[src/rtl/sc_statemachine_lane_if.sv]
// Button/crash inputs and display-control outputs of the lane state machine.
// master drives the buttons and watches the outputs; slave is the state machine.
interface sc_statemachine_lane_if #(
  parameter int WIDTH = 8
);
  localparam int PW = ($clog2(WIDTH) < 1) ? 1 : $clog2(WIDTH);

  logic             SC_STATEMACHINE_LANE_startButton_InLow;
  logic             SC_STATEMACHINE_LANE_leftButton_InLow;
  logic             SC_STATEMACHINE_LANE_rightButton_InLow;
  logic             SC_STATEMACHINE_LANE_crash_InHigh;
  logic [PW-1:0]    SC_STATEMACHINE_LANE_position_Out;
  logic [WIDTH-1:0] SC_STATEMACHINE_LANE_lane_Out;
  logic             SC_STATEMACHINE_LANE_clear_OutLow;
  logic             SC_STATEMACHINE_LANE_load_OutLow;
  logic [1:0]       SC_STATEMACHINE_LANE_shiftselection_Out;
  logic             SC_STATEMACHINE_LANE_crashed_Out;

  modport master (
    output SC_STATEMACHINE_LANE_startButton_InLow, SC_STATEMACHINE_LANE_leftButton_InLow,
           SC_STATEMACHINE_LANE_rightButton_InLow, SC_STATEMACHINE_LANE_crash_InHigh,
    input  SC_STATEMACHINE_LANE_position_Out, SC_STATEMACHINE_LANE_lane_Out,
           SC_STATEMACHINE_LANE_clear_OutLow, SC_STATEMACHINE_LANE_load_OutLow,
           SC_STATEMACHINE_LANE_shiftselection_Out, SC_STATEMACHINE_LANE_crashed_Out
  );

  modport slave (
    input  SC_STATEMACHINE_LANE_startButton_InLow, SC_STATEMACHINE_LANE_leftButton_InLow,
           SC_STATEMACHINE_LANE_rightButton_InLow, SC_STATEMACHINE_LANE_crash_InHigh,
    output SC_STATEMACHINE_LANE_position_Out, SC_STATEMACHINE_LANE_lane_Out,
           SC_STATEMACHINE_LANE_clear_OutLow, SC_STATEMACHINE_LANE_load_OutLow,
           SC_STATEMACHINE_LANE_shiftselection_Out, SC_STATEMACHINE_LANE_crashed_Out
  );
endinterface

[src/rtl/sc_statemachine_lane.sv]
// Player lane controller: moves a one-hot marker left/right with button auto-repeat,
// freezes for a fixed time after a collision, then respawns at INIT_POS.
module sc_statemachine_lane #(
  parameter int WIDTH         = 8,
  parameter int INIT_POS      = 4,
  parameter int REPEAT_CYCLES = 12_500_000,
  parameter int CRASH_CYCLES  = 25_000_000
) (
  input  logic                  SC_STATEMACHINE_LANE_CLOCK_50,
  input  logic                  SC_STATEMACHINE_LANE_RESET_InLow,
  sc_statemachine_lane_if.slave bus
);
  localparam int PW   = ($clog2(WIDTH) < 1) ? 1 : $clog2(WIDTH);
  localparam int MAXC = (REPEAT_CYCLES > CRASH_CYCLES) ? REPEAT_CYCLES : CRASH_CYCLES;
  localparam int CW   = ($clog2(MAXC) < 1) ? 1 : $clog2(MAXC);

  localparam logic [PW-1:0] POS_MAX  = PW'(WIDTH - 1);
  localparam logic [PW-1:0] POS_INIT = PW'(INIT_POS);
  localparam logic [CW-1:0] REP_LAST = CW'(REPEAT_CYCLES - 1);
  localparam logic [CW-1:0] CR_LAST  = CW'(CRASH_CYCLES - 1);

  typedef enum logic [3:0] {
    RESET, WAIT_START, INIT_0, INIT_1, CHECK, LEFT, RIGHT, HOLD, CRASH
  } state_t;

  state_t        state, stateNext;
  logic [PW-1:0] position, positionNext;
  logic [CW-1:0] repeatCnt, repeatCntNext;
  logic [CW-1:0] crashCnt, crashCntNext;
  logic          clearLow, loadLow, crashed;
  logic [1:0]    shiftSel;

  logic startN, leftN, rightN, crash;
  assign startN = bus.SC_STATEMACHINE_LANE_startButton_InLow;
  assign leftN  = bus.SC_STATEMACHINE_LANE_leftButton_InLow;
  assign rightN = bus.SC_STATEMACHINE_LANE_rightButton_InLow;
  assign crash  = bus.SC_STATEMACHINE_LANE_crash_InHigh;

  always_ff @(posedge SC_STATEMACHINE_LANE_CLOCK_50) begin
    if (!SC_STATEMACHINE_LANE_RESET_InLow) begin
      state     <= RESET;
      position  <= POS_INIT;
      repeatCnt <= '0;
      crashCnt  <= '0;
    end else begin
      state     <= stateNext;
      position  <= positionNext;
      repeatCnt <= repeatCntNext;
      crashCnt  <= crashCntNext;
    end
  end

  // Counters self-clear in every state that does not advance them.
  always_comb begin
    stateNext     = state;
    positionNext  = position;
    repeatCntNext = '0;
    crashCntNext  = '0;
    clearLow      = 1'b1;
    loadLow       = 1'b1;
    shiftSel      = 2'b11;
    crashed       = 1'b0;
    case (state)
      RESET:      stateNext = WAIT_START;
      WAIT_START: if (!startN) stateNext = INIT_0;
      INIT_0: begin
        clearLow     = 1'b0;
        positionNext = '0;
        stateNext    = INIT_1;
      end
      INIT_1: begin
        loadLow      = 1'b0;
        positionNext = POS_INIT;
        stateNext    = HOLD;
      end
      CHECK: begin
        if (crash)                                 stateNext = CRASH;
        else if (!startN)                          stateNext = INIT_0;
        else if (!leftN && !rightN)                stateNext = CHECK;
        else if (!leftN && position != '0)         stateNext = LEFT;
        else if (!rightN && position != POS_MAX)   stateNext = RIGHT;
        else if (!leftN || !rightN)                stateNext = HOLD;
      end
      LEFT: begin
        shiftSel = 2'b01;
        if (position != '0) positionNext = position - 1'b1;
        stateNext = crash ? CRASH : HOLD;
      end
      RIGHT: begin
        shiftSel = 2'b10;
        if (position != POS_MAX) positionNext = position + 1'b1;
        stateNext = crash ? CRASH : HOLD;
      end
      HOLD: begin
        if (crash)                          stateNext = CRASH;
        else if (startN && leftN && rightN) stateNext = CHECK;
        else if (repeatCnt == REP_LAST)     stateNext = CHECK;
        else                                repeatCntNext = repeatCnt + 1'b1;
      end
      CRASH: begin
        crashed = 1'b1;
        if (crashCnt == CR_LAST) stateNext = INIT_1;
        else                     crashCntNext = crashCnt + 1'b1;
      end
      default: stateNext = CHECK;
    endcase
  end

  assign bus.SC_STATEMACHINE_LANE_position_Out       = position;
  assign bus.SC_STATEMACHINE_LANE_lane_Out           = {{(WIDTH-1){1'b0}}, 1'b1} << position;
  assign bus.SC_STATEMACHINE_LANE_clear_OutLow       = clearLow;
  assign bus.SC_STATEMACHINE_LANE_load_OutLow        = loadLow;
  assign bus.SC_STATEMACHINE_LANE_shiftselection_Out = shiftSel;
  assign bus.SC_STATEMACHINE_LANE_crashed_Out        = crashed;
endmodule

[src/flat_wrapper.sv]
// flat-port wrapper written by rule: the top's interface ports become plain ports
module sc_statemachine_lane_flat 
#(
  parameter int WIDTH         = 8,
  parameter int INIT_POS      = 4,
  parameter int REPEAT_CYCLES = 12_500_000,
  parameter int CRASH_CYCLES  = 25_000_000
)
  (SC_STATEMACHINE_LANE_CLOCK_50, SC_STATEMACHINE_LANE_RESET_InLow, bus_SC_STATEMACHINE_LANE_startButton_InLow, bus_SC_STATEMACHINE_LANE_leftButton_InLow, bus_SC_STATEMACHINE_LANE_rightButton_InLow, bus_SC_STATEMACHINE_LANE_crash_InHigh, bus_SC_STATEMACHINE_LANE_position_Out, bus_SC_STATEMACHINE_LANE_lane_Out, bus_SC_STATEMACHINE_LANE_clear_OutLow, bus_SC_STATEMACHINE_LANE_load_OutLow, bus_SC_STATEMACHINE_LANE_shiftselection_Out, bus_SC_STATEMACHINE_LANE_crashed_Out);
  sc_statemachine_lane_if #(.WIDTH(WIDTH)) bus_i ();
  input  logic SC_STATEMACHINE_LANE_CLOCK_50;
  input  logic SC_STATEMACHINE_LANE_RESET_InLow;
  input wire logic [$bits(bus_i.SC_STATEMACHINE_LANE_startButton_InLow)-1:0] bus_SC_STATEMACHINE_LANE_startButton_InLow;
  input wire logic [$bits(bus_i.SC_STATEMACHINE_LANE_leftButton_InLow)-1:0] bus_SC_STATEMACHINE_LANE_leftButton_InLow;
  input wire logic [$bits(bus_i.SC_STATEMACHINE_LANE_rightButton_InLow)-1:0] bus_SC_STATEMACHINE_LANE_rightButton_InLow;
  input wire logic [$bits(bus_i.SC_STATEMACHINE_LANE_crash_InHigh)-1:0] bus_SC_STATEMACHINE_LANE_crash_InHigh;
  output wire logic [$bits(bus_i.SC_STATEMACHINE_LANE_position_Out)-1:0] bus_SC_STATEMACHINE_LANE_position_Out;
  output wire logic [$bits(bus_i.SC_STATEMACHINE_LANE_lane_Out)-1:0] bus_SC_STATEMACHINE_LANE_lane_Out;
  output wire logic [$bits(bus_i.SC_STATEMACHINE_LANE_clear_OutLow)-1:0] bus_SC_STATEMACHINE_LANE_clear_OutLow;
  output wire logic [$bits(bus_i.SC_STATEMACHINE_LANE_load_OutLow)-1:0] bus_SC_STATEMACHINE_LANE_load_OutLow;
  output wire logic [$bits(bus_i.SC_STATEMACHINE_LANE_shiftselection_Out)-1:0] bus_SC_STATEMACHINE_LANE_shiftselection_Out;
  output wire logic [$bits(bus_i.SC_STATEMACHINE_LANE_crashed_Out)-1:0] bus_SC_STATEMACHINE_LANE_crashed_Out;
  assign bus_i.SC_STATEMACHINE_LANE_startButton_InLow = bus_SC_STATEMACHINE_LANE_startButton_InLow;
  assign bus_i.SC_STATEMACHINE_LANE_leftButton_InLow = bus_SC_STATEMACHINE_LANE_leftButton_InLow;
  assign bus_i.SC_STATEMACHINE_LANE_rightButton_InLow = bus_SC_STATEMACHINE_LANE_rightButton_InLow;
  assign bus_i.SC_STATEMACHINE_LANE_crash_InHigh = bus_SC_STATEMACHINE_LANE_crash_InHigh;
  assign bus_SC_STATEMACHINE_LANE_position_Out = bus_i.SC_STATEMACHINE_LANE_position_Out;
  assign bus_SC_STATEMACHINE_LANE_lane_Out = bus_i.SC_STATEMACHINE_LANE_lane_Out;
  assign bus_SC_STATEMACHINE_LANE_clear_OutLow = bus_i.SC_STATEMACHINE_LANE_clear_OutLow;
  assign bus_SC_STATEMACHINE_LANE_load_OutLow = bus_i.SC_STATEMACHINE_LANE_load_OutLow;
  assign bus_SC_STATEMACHINE_LANE_shiftselection_Out = bus_i.SC_STATEMACHINE_LANE_shiftselection_Out;
  assign bus_SC_STATEMACHINE_LANE_crashed_Out = bus_i.SC_STATEMACHINE_LANE_crashed_Out;
  sc_statemachine_lane #(.WIDTH(WIDTH), .INIT_POS(INIT_POS), .REPEAT_CYCLES(REPEAT_CYCLES), .CRASH_CYCLES(CRASH_CYCLES)) u_core (.SC_STATEMACHINE_LANE_CLOCK_50(SC_STATEMACHINE_LANE_CLOCK_50), .SC_STATEMACHINE_LANE_RESET_InLow(SC_STATEMACHINE_LANE_RESET_InLow), .bus(bus_i));
endmodule
[config.mk]
export PLATFORM = asap7
export DESIGN_NAME = sc_statemachine_lane_flat
export DESIGN_NICKNAME = d
export VERILOG_FILES = /design/src/rtl/sc_statemachine_lane_if.sv /design/src/rtl/sc_statemachine_lane.sv /design/src/flat_wrapper.sv
export SDC_FILE = /design/constraint.sdc
export NUM_CORES = 1
export LEC_CHECK = 0
export ABC_AREA = 1
export BUFFER_PORTS_ARGS = -buffer_cell BUFx2_ASAP7_75t_R
export CORE_ASPECT_RATIO = 0.5
export CORE_UTILIZATION = 35
export CORNER = TC
export CTS_CLUSTER_DIAMETER = 50
export DETAILED_ROUTE_END_ITERATION = 10
export HOLD_SLACK_MARGIN = 2.0
export PLACE_DENSITY = 0.51
export SYNTH_ARGS = -nofsm -noshare
export SYNTH_HDL_FRONTEND = slang
export SYNTH_SLANG_ARGS = --single-unit
[constraint.sdc]
# times in ps, capacitances in fF
create_clock -name SC_STATEMACHINE_LANE_CLOCK_50 -period 317 [get_ports SC_STATEMACHINE_LANE_CLOCK_50]
set_clock_uncertainty 20 [all_clocks]
set_input_delay 63.4 -clock SC_STATEMACHINE_LANE_CLOCK_50 [delete_from_list [all_inputs] [get_ports SC_STATEMACHINE_LANE_CLOCK_50]]
set_output_delay 63.4 -clock SC_STATEMACHINE_LANE_CLOCK_50 [all_outputs]
set_load 5 [all_outputs]
==> results of run 1 <==
-- cells in the final DEF, fill, tap and decap left out, types with 16 or more instances in the layout --
cell type and count:
INVx1 54, NOR2x1 68, DFFHQNx1 55, AND3x1 24
BUFx3 41, NAND2x1 74, AND3x4 16
-- report_power, final --
| part | switching [mW] | internal, mW | total (mW) |
|---|---|---|---|
| Sequential | 0.00960 | 0.230 | 0.239 |
| Combinational | 0.132 | 0.0995 | 0.231 |
| Clock | 0.0899 | 0.0955 | 0.185 |
| Total | 0.231 | 0.425 | 0.656 |
-- layer usage --
| metal | part of all wire | up-vias |
|---|---|---|
| M5 | 0.028 | 0 |
| M6 | 0 | 0 |
| M2 | 0.49 | 1748 |
| M3 | 0.45 | 60 |
| M7 | 0 | - |
| M4 | 0.034 | 32 |
| M1 | - | 1463 |
-- worst max-delay path, stage by stage, from the launching register on --
cell and delay (ps):
DFFHQNx1 68, BUFx3 27, BUFx6f 16, AND3x1 23
BUFx2 27
-- registers in the layout, indices dropped and copies added (netlist names) --
signal / flops
u_core.crashCnt: 25
u_core.repeatCnt: 25
u_core.state: 4
u_core.bus.SC_STATEMACHINE_LANE_position_Out: 3
-- per-stage QoR --
stage	TNS, ps	cell area (um^2)
floorplan	0	52.0
global placement	0	57.0
detailed placement	0	57.0
CTS	0	59.3
global route	-0.377	60.5
finish	0	60.5
-- cells in the mapped netlist, types with 3 or more instances --
master	n	share of area
INVx2	3	0.0034
NAND2x1	75	0.13
AND3x1	24	0.040
AO21x1	15	0.025
OR4x1	5	0.0098
BUFx2	3	0.0042
AND3x4	16	0.063
XOR2x2	10	0.031
NAND3x1	9	0.028
OA21x2	3	0.0059
INVx1	57	0.048
DFFHQNx1	57	0.32
OR3x1	8	0.013
AND2x2	15	0.025
NAND2x2	3	0.0084
NOR2x1	68	0.11
NOR3x1	7	0.022
OAI21x1	11	0.025
NOR2x2	5	0.014
OR2x2	3	0.0050
AOI21x1	15	0.034
-- what timing repair did --
| item | in CTS | in global routing |
|---|---|---|
| resized for setup | 5 | 8 |
| endpoints found under the hold margin | 0 | 0 |
| setup endpoints to repair | 6 | 15 |
| pin swaps | 5 | 1 |
| setup buffers | 4 | 11 |
-- cell type report --
type                       instances  area (um^2)  share of cell area
clock buffer                      11         1.47              0.0243
clock inverter                     5        0.423             0.00699
inverter                          62         2.92              0.0482
multi-input combinational        299         32.0               0.529
sequential                        57         16.7               0.275
tap                               62         1.81              0.0299
timing repair buffer              60         5.23              0.0865
-- cells by family (layout without fill, tap and decap cells) --
family | after synthesis | count (layout)
AOI/OAI and AO/OA | 47 | 47
xor gates and xnor gates | 10 | 10
buffers and inverters | 67 | 138
DFF | 57 | 57
and+or+nand+nor | 242 | 242
-- worst paths after layout --
| path | start | endpoint | slack, ps | depth (start not counted) |
|---|---|---|---|---|
| setup / recovery | u_core.bus.SC_STATEMACHINE_LANE_position_Out[0]$_SDFFE_PN0P_ | bus_SC_STATEMACHINE_LANE_lane_Out[6] | 8 | 4 |
| hold / removal | SC_STATEMACHINE_LANE_RESET_InLow | u_core.crashCnt[0]$_SDFF_PP0_ | 6 | 2 |
| setup reg to reg | u_core.crashCnt[1]$_SDFF_PP0_ | u_core.crashCnt[18]$_SDFF_PP0_ | 13 | 8 |
| hold reg to reg | u_core.crashCnt[14]$_SDFF_PP0_ | u_core.crashCnt[14]$_SDFF_PP0_ | 38 | 1 |
==> summary.txt, run 1 <==
CTS
  • TritonCTS clock tree: built
  • Later-pin clock latency in the skew report: 63 ps
  • H-tree level count: 3
  • Root Driver: BUFx4
  • Clock sink total: 57
  • Worst-case clock buffer depth: 2
  • Clock-pin slew on the worst setup and hold paths: 21 ps
  • Hold_buf cts: 0
  • CTS Buf Count: 9

Critical path
  • Req. time, crit path: 234 ps
  • Critical path type: register to output port
  • Crit Path Max Fanout: 4
  • CP Launch Type: register
  • Critical Path End Type: output port
  • Critical Path AT: 226 ps

Min path
  • Hold Path Class: primary input to register

Timing
  • Final hold vios: 0
  • Worst Tran Pin Value: 59.9 ps
  • Post-layout minimum cycle time: 309 ps
  • Fin crit share: 0.975
  • Final worst slack: 8.01 ps
  • Final Setup Violations: 0
  • Peak Freq: 3240 MHz
  • Final Max Tran Viols: 0
  • Slew margin rel.: 0.813
  • Worst hold margin: 5.81 ps

Yosys
  • Largest family of logic cells by synthesized area: simple AND/OR/NAND/NOR gates
  • Xor/xnor cell area share of the yosys netlist: 0.0308
  • Synth Net Count: 429
  • Compound-Gate Fraction of Synth Area: 0.0983
  • Gate Count Post-Synth: 423
  • Register bit total from synthesis: 57
  • Simple-gate portion of the synthesized area: 0.484
  • Yosys cell types: 32
  • Syn Area/Cell: 0.123 um^2
  • Async S/R FF share, synth: 0
  • Adder-cell share of the synthesized area: 0
  • Yosys warns: 1
  • Register area share after synthesis: 0.319
  • Mapped cell area: 52.0 um^2
  • Predominant post-synthesis flop cell: DFFHQNx1

Power
  • Max IR drop VDD: 0.00283 V
  • Leakage: 57.3 nW
  • Final total power: 0.656 mW
  • P per Cell Area: 10800 nW/um^2

Floorplan
  • Die span in x: 19.2 um
  • Core Region: 144 um^2
  • Die Span Y: 10.6 um
  • Rows: 31
  • Initial Utilization: 0.362
  • IO Pins: 22
  • Die area: 204 um^2

Routing
  • WL/cell: 1.48 um
  • Routed wl M3: 370 um
  • DRT Wirelength: 821 um
  • DRC violations left: 0
  • ANT nets after route: 0
  • M4 wire length: 28 um
  • Routed length on M2: 399 um
  • DRT Pass-1 Iters: 2
  • DR vias/cell: 5.94
  • Via count: 3303
  • 1st-iter DRT viols: 48

Placed design
  • Placed insts: 526
  • DP Worst Slack: 14.2 ps
  • Final Wtd Congestion: 0.533
  • DP HPWL: 638 um
  • Port Buffers: 21

Global route
  • GRT M3 Usage: 0.0942
  • Total grt overflow: 0
  • GRT Max-Usage Layer: M2
  • M4 Resource Use GR: 0.0212
  • Total GRT Usage: 0.0528
  • First-pass GRT wire length: 1360 um
  • Vias in the first global route: 3039
  • Largest net degree at the start of global routing: 18
  • GR Layer Usage M2: 0.126

Layout
  • Share of layout cells above drive strength 1: 0.298
  • Fillers: 748
  • Final core utilization: 0.421
  • Antenna cells: 0
  • Syn-to-layout area delta: 16.2%
  • # nets final: 495
  • Fin cells: 556

Run
  • Max Cap Viol: 0

Run status
  • Status: complete, no violations
Note: power is estimated with default switching activity, not from simulation.
==> run 2: changes to the inputs <==
--- a/config.mk
+++ b/config.mk
@@ -8,12 +8,12 @@
 export ABC_AREA = 1
 export BUFFER_PORTS_ARGS = -buffer_cell BUFx2_ASAP7_75t_R
 export CORE_ASPECT_RATIO = 0.5
-export CORE_UTILIZATION = 35
+export CORE_UTILIZATION = 45
 export CORNER = TC
 export CTS_CLUSTER_DIAMETER = 50
 export DETAILED_ROUTE_END_ITERATION = 10
 export HOLD_SLACK_MARGIN = 2.0
-export PLACE_DENSITY = 0.51
+export PLACE_DENSITY = 0.62
 export SYNTH_ARGS = -nofsm -noshare
 export SYNTH_HDL_FRONTEND = slang
 export SYNTH_SLANG_ARGS = --single-unit
==> run 2 against run 1 <==
Net effect:
- sequential cell count unchanged
- sequential power about the same
- power up 9.4%
- via count down 0.54%
- register-to-register slack about the same
- highest routed layer unchanged
==> summary.txt, run 2 (synthesis gave the netlist of run 1 again) <==
Layout
  • Fin cells: 538
  • Most common cell after layout, fill and taps aside: NAND2x1
  • Share of layout cells above drive strength 1: 0.283
  • Antenna cells: 0
  • Fillers: 604
  • Largest registers: u_core.crashCnt (25), u_core.repeatCnt (25), u_core.state (4)
  • Commonest non-fill, non-tap cells in the layout: NAND2x1 (75), NOR2x1 (68), DFFHQNx1 (56), INVx1 (52), BUFx3 (30)
  • Final core utilization: 0.541
  • # nets final: 485
  • Syn-to-layout area delta: 15.1%

Timing
  • Final hold vios: 0
  • Slew margin rel.: 0.810
  • Final Setup Violations: 0
  • Peak Freq: 3210 MHz
  • Worst hold margin: 5.72 ps
  • RSZ-0062 raised after global routing: yes
  • Final Max Tran Viols: 0
  • Post-layout minimum cycle time: 311 ps
  • Worst Tran Pin Value: 60.8 ps
  • Post-route setup TNS: 0 ps
  • Fin crit share: 0.981

CTS
  • TritonCTS clock tree: built
  • Root Driver: BUFx4
  • CTS Buf Count: 9
  • Later-pin clock latency in the skew report: 62 ps
  • Worst-case clock buffer depth: 2
  • Clock-pin slew on the worst setup and hold paths: 22 ps
  • Clock sink total: 57
  • H-tree level count: 3

Min path
  • Hold Path Stages: 2
  • Worst Hold End: u_core.crashCnt[0]$_SDFF_PP0_
  • Hold Path Class: primary input to register
  • Min-delay src: SC_STATEMACHINE_LANE_RESET_InLow

Power
  • Leakage: 55.9 nW
  • Final total power: 0.718 mW
  • Max IR drop VDD: 0.00280 V
  • P per Cell Area: 12000 nW/um^2

Critical path
  • Crit path buffers/inverters: 2
  • Critical Path AT: 228 ps
  • Crit Path Max Fanout: 4
  • CP max stage delay: 69 ps
  • Reg2Reg Setup Slack: 14 ps
  • Req. time, crit path: 234 ps
  • Max stage delay cell, worst path: DFFHQNx1
  • Crit-path leading delay family: flip-flops
  • Reg2Reg Launch Point: u_core.state[1]$_SDFFE_PN0P_
  • Critical Path End Type: output port
  • R2R cell count: 8
  • CP Launch Type: register
  • Critical path type: register to output port
  • Critical path, cell by cell: NAND2x1 > INVx2 > NAND2x1 > BUFx2
  • CP dominant cell by count: NAND2x1
  • FF-to-FF End: u_core.bus.SC_STATEMACHINE_LANE_position_Out[1]$_SDFFE_PN0P_

Floorplan
  • IO Pins: 22
  • Rows: 27
  • Die Span Y: 9.60 um
  • Initial Utilization: 0.470
  • Die area: 165 um^2
  • Die span in x: 17.2 um
  • Core Region: 111 um^2

Placed design
  • DP HPWL: 637 um
  • Final Wtd Congestion: 0.539
  • Port Buffers: 21
  • Placed insts: 509

Routing
  • ANT nets after route: 0
  • DR vias/cell: 6.11
  • Via count: 3285
  • DRT Wirelength: 827 um
  • WL/cell: 1.54 um
  • DRT Pass-1 Iters: 3
  • DRC violations left: 0
  • 1st-iter DRT viols: 20

Global route
  • Total grt overflow: 0
  • Largest net degree at the start of global routing: 18
  • Vias in the first global route: 3041
  • First-pass GRT wire length: 1370 um
  • Total GRT Usage: 0.0658

Run status
  • Status: complete, no violations

Run
  • Max Cap Viol: 0
-- run 2: cell types whose count changed in the layout (fill, tap and decap cells not counted), sizes merged --
| cell | before | now |
|---|---|---|
| BUF | 71 | 64 |
| INV | 67 | 64 |
-- run 2: report_power, final --
group          switching (mW)  internal [mW]
Sequential             0.0125          0.230
Clock                  0.0902          0.157
Combinational           0.130         0.0987
Total                   0.233          0.485
-- run 2: worst max path at each step --
stage,startpoint,to,slack [ps],cells past startpoint
after floorplan,u_core.crashCnt[0]$_SDFF_PP0_,u_core.crashCnt[6]$_SDFF_PP0_,2,8
after global placement,u_core.crashCnt[0]$_SDFF_PP0_,u_core.crashCnt[18]$_SDFF_PP0_,19,8
after detailed placement,u_core.crashCnt[0]$_SDFF_PP0_,u_core.crashCnt[18]$_SDFF_PP0_,15,8
after CTS,u_core.state[3]$_SDFFE_PN0P_,bus_SC_STATEMACHINE_LANE_load_OutLow,1,4
after global routing,u_core.state[3]$_SDFFE_PN0P_,bus_SC_STATEMACHINE_LANE_clear_OutLow,-3,4
final,u_core.state[3]$_SDFFE_PN0P_,bus_SC_STATEMACHINE_LANE_clear_OutLow,6,4
-- run 2: metal layers --
layer	global-route usage	vias up	routed length, um
M7	0	-	0
M2	0.148	1719	377
M1	-	1444	-
M3	0.127	93	384
M5	0.0202	0	20
M4	0.0251	29	44
M6	0	0	0
-- run 2: area by class of cell --
| cell class | count | area, um^2 | area share |
|---|---|---|---|
| flip-flops and latches | 57 | 16.6 | 0.278 |
| clock buffers | 14 | 2.41 | 0.0402 |
| well taps | 54 | 1.57 | 0.0263 |
| clock inverters | 2 | 0.204 | 0.00341 |
| multi-input cells | 299 | 31.9 | 0.533 |
| inverters | 62 | 2.95 | 0.0492 |
| repair buffers | 50 | 4.20 | 0.0701 |
-- run 2: repair_timing --
item                                    CTS  global route
pin swaps                                 3             5
setup buffers                             8             5
gates resized for setup                   2             8
endpoints found under the setup margin    4             9
hold buffers                              0             0
-- run 2: metrics by stage --
| stage | area, um^2 | worst slack, ps |
|---|---|---|
| after global routing | 59.9 | -3.33 |
| after CTS | 59.3 | 1.22 |
| final | 59.9 | 5.94 |
| after global placement | 56.0 | 19.4 |
| after floorplan | 52.0 | 1.78 |
| after detailed placement | 56.0 | 15.2 |
==> run 3: changes to the inputs <==
--- a/config.mk
+++ b/config.mk
@@ -14,6 +14,7 @@
 export DETAILED_ROUTE_END_ITERATION = 10
 export HOLD_SLACK_MARGIN = 2.0
 export PLACE_DENSITY = 0.62
+export SETUP_SLACK_MARGIN = 15.0
 export SYNTH_ARGS = -nofsm -noshare
 export SYNTH_HDL_FRONTEND = slang
 export SYNTH_SLANG_ARGS = --single-unit
==> run 3 against run 2 <==
Net effect:
- core utilization up 1.0 points
- first-iteration DRC count unchanged
- final cell count up 1.5%
- critical path depth up 1
- highest routed layer unchanged
- worst setup slack better by 10 ps
==> summary.txt, run 3 (synthesis gave the netlist of run 1 again) <==
Floorplan
  • Die Span Y: 9.60 um
  • Core Region: 111 um^2
  • Die span in x: 17.2 um
  • Rows: 27
  • Initial Utilization: 0.470
  • Die area: 165 um^2
  • IO Pins: 22

Timing
  • Final worst slack: 16.4 ps
  • Fin crit share: 0.948
  • Slew margin rel.: 0.808
  • Post-route setup TNS: 0 ps
  • Final Max Tran Viols: 0
  • Peak Freq: 3330 MHz
  • Worst hold margin: 6.27 ps
  • Post-layout minimum cycle time: 301 ps
  • Final Setup Violations: 0
  • Final hold vios: 0
  • Worst Tran Pin Value: 61.4 ps
  • RSZ-0062 raised after global routing: yes

Power
  • Switching Share: 0.334
  • Comb power frac: 0.339
  • Reg power frac: 0.348
  • Internal Power: 0.468 mW
  • Switch Pwr: 0.235 mW
  • Clock power frac: 0.313
  • Final total power: 0.703 mW
  • Leakage: 59.1 nW
  • P per Cell Area: 11500 nW/um^2
  • Max IR drop VDD: 0.00328 V

Critical path
  • CP Launch Type: register
  • Critical Path AT: 217 ps
  • Crit Path Max Fanout: 3
  • Critical path type: register to output port
  • Critical Path End Type: output port
  • Req. time, crit path: 234 ps

Placed design
  • Final Wtd Congestion: 0.542
  • DP Worst Slack: 16.3 ps
  • Port Buffers: 21
  • DP HPWL: 633 um
  • Placed insts: 508

Routing
  • ANT nets after route: 0
  • WL/cell: 1.52 um
  • DRC violations left: 0
  • DR vias/cell: 6.05
  • DRT Pass-1 Iters: 2
  • DRT Wirelength: 830 um
  • 1st-iter DRT viols: 20
  • Via count: 3303

Layout
  • # nets final: 493
  • Fillers: 596
  • Antenna cells: 0
  • Area of the multi-input gates: 32.1 um^2
  • Share of layout cells above drive strength 1: 0.309
  • Syn-to-layout area delta: 17.3%
  • Most common cell after layout, fill and taps aside: NAND2x1
  • Register area: 16.7 um^2
  • Largest registers: u_core.crashCnt (25), u_core.repeatCnt (25), u_core.state (4)
  • Commonest non-fill, non-tap cells in the layout: NAND2x1 (72), NOR2x1 (67), DFFHQNx1 (53), INVx1 (52), BUFx3 (42)
  • Fin cells: 546

CTS
  • H-tree level count: 3
  • Worst-case clock buffer depth: 2
  • Root Driver: BUFx4
  • TritonCTS clock tree: built
  • Clock sink total: 57
  • CTS Buf Count: 9
  • Clock-pin slew on the worst setup and hold paths: 22 ps
  • Hold_buf cts: 0
  • Later-pin clock latency in the skew report: 62 ps

Global route
  • First-pass GRT wire length: 1380 um
  • Total GRT Usage: 0.0657
  • Vias in the first global route: 3061
  • Largest net degree at the start of global routing: 18
  • Total grt overflow: 0

Run status
  • Status: complete, no violations

Min path
  • Hold Path Class: primary input to register

Run
  • Max Cap Viol: 0
[run 3: cell count changes in the layout (fill, tap and decap cells not counted), sizes merged]
cell  previous run  this run
INV             64        66
BUF             64        70
[run 3: power by group through the flow]
| stage | clock, mW | sequential [mW] | combinational (mW) |
|---|---|---|---|
| 2_1_floorplan | 0 | 0.248 | 0.163 |
| 3_3_place_gp | 0 | 0.256 | 0.192 |
| 3_5_place_dp | 0 | 0.256 | 0.191 |
| 4_1_cts | 0.224 | 0.245 | 0.225 |
| 5_1_grt | 0.232 | 0.245 | 0.247 |
| 6_report | 0.220 | 0.245 | 0.238 |
[run 3: worst max-delay path: stages (launching register included)]
cell and delay [ps]:
DFFHQNx2 69, INVx1 16, NAND2x1 15, NOR2x1 17, INVx1 13, BUFx3 25
[run 3: cell type report]
type,count,area share
Multi-Input combinational cell,299,0.527
Sequential cell,57,0.273
Timing Repair Buffer,58,0.0879
Inverter,62,0.0483
Clock buffer,12,0.0327
Tap cell,54,0.0258
Clock inverter,4,0.00526
[run 3: stage by stage]
step	area [um^2]	utilization
finish	61.0	0.552
floorplan	52.0	-
global route	61.0	0.552
detailed placement	55.9	0.505
global placement	55.9	0.505
CTS	60.0	0.543
[run 3: final timing paths]
kind	start	endpoint	slack (ps)	depth (start not counted)
setup / recovery	u_core.state[2]$_SDFFE_PN0P_	bus_SC_STATEMACHINE_LANE_shiftselection_Out[1]	16	5
hold reg to reg	u_core.crashCnt[14]$_SDFF_PP0_	u_core.crashCnt[14]$_SDFF_PP0_	39	1
setup reg to reg	u_core.crashCnt[1]$_SDFF_PP0_	u_core.crashCnt[18]$_SDFF_PP0_	26	8
hold / removal	SC_STATEMACHINE_LANE_RESET_InLow	u_core.crashCnt[0]$_SDFF_PP0_	6	2
[run 3: routing by layer]
| layer | vias to the layer above | routed length, um | share of wire | track usage |
|---|---|---|---|---|
| M7 | - | 0 | 0 | 0 |
| M6 | 0 | 0 | 0 | 0 |
| M5 | 0 | 22 | 0.027 | 0.0176 |
| M4 | 31 | 35 | 0.042 | 0.0263 |
| M3 | 67 | 402 | 0.48 | 0.127 |
| M2 | 1746 | 370 | 0.45 | 0.147 |
| M1 | 1459 | - | - | - |
[run 3: timing repair]
item	4_1_cts	5_1_grt
endpoints found under the hold margin	0	0
endpoints found under the setup margin	13	26
setup buffers	14	8
pin swaps	9	3
gates resized for setup	27	7
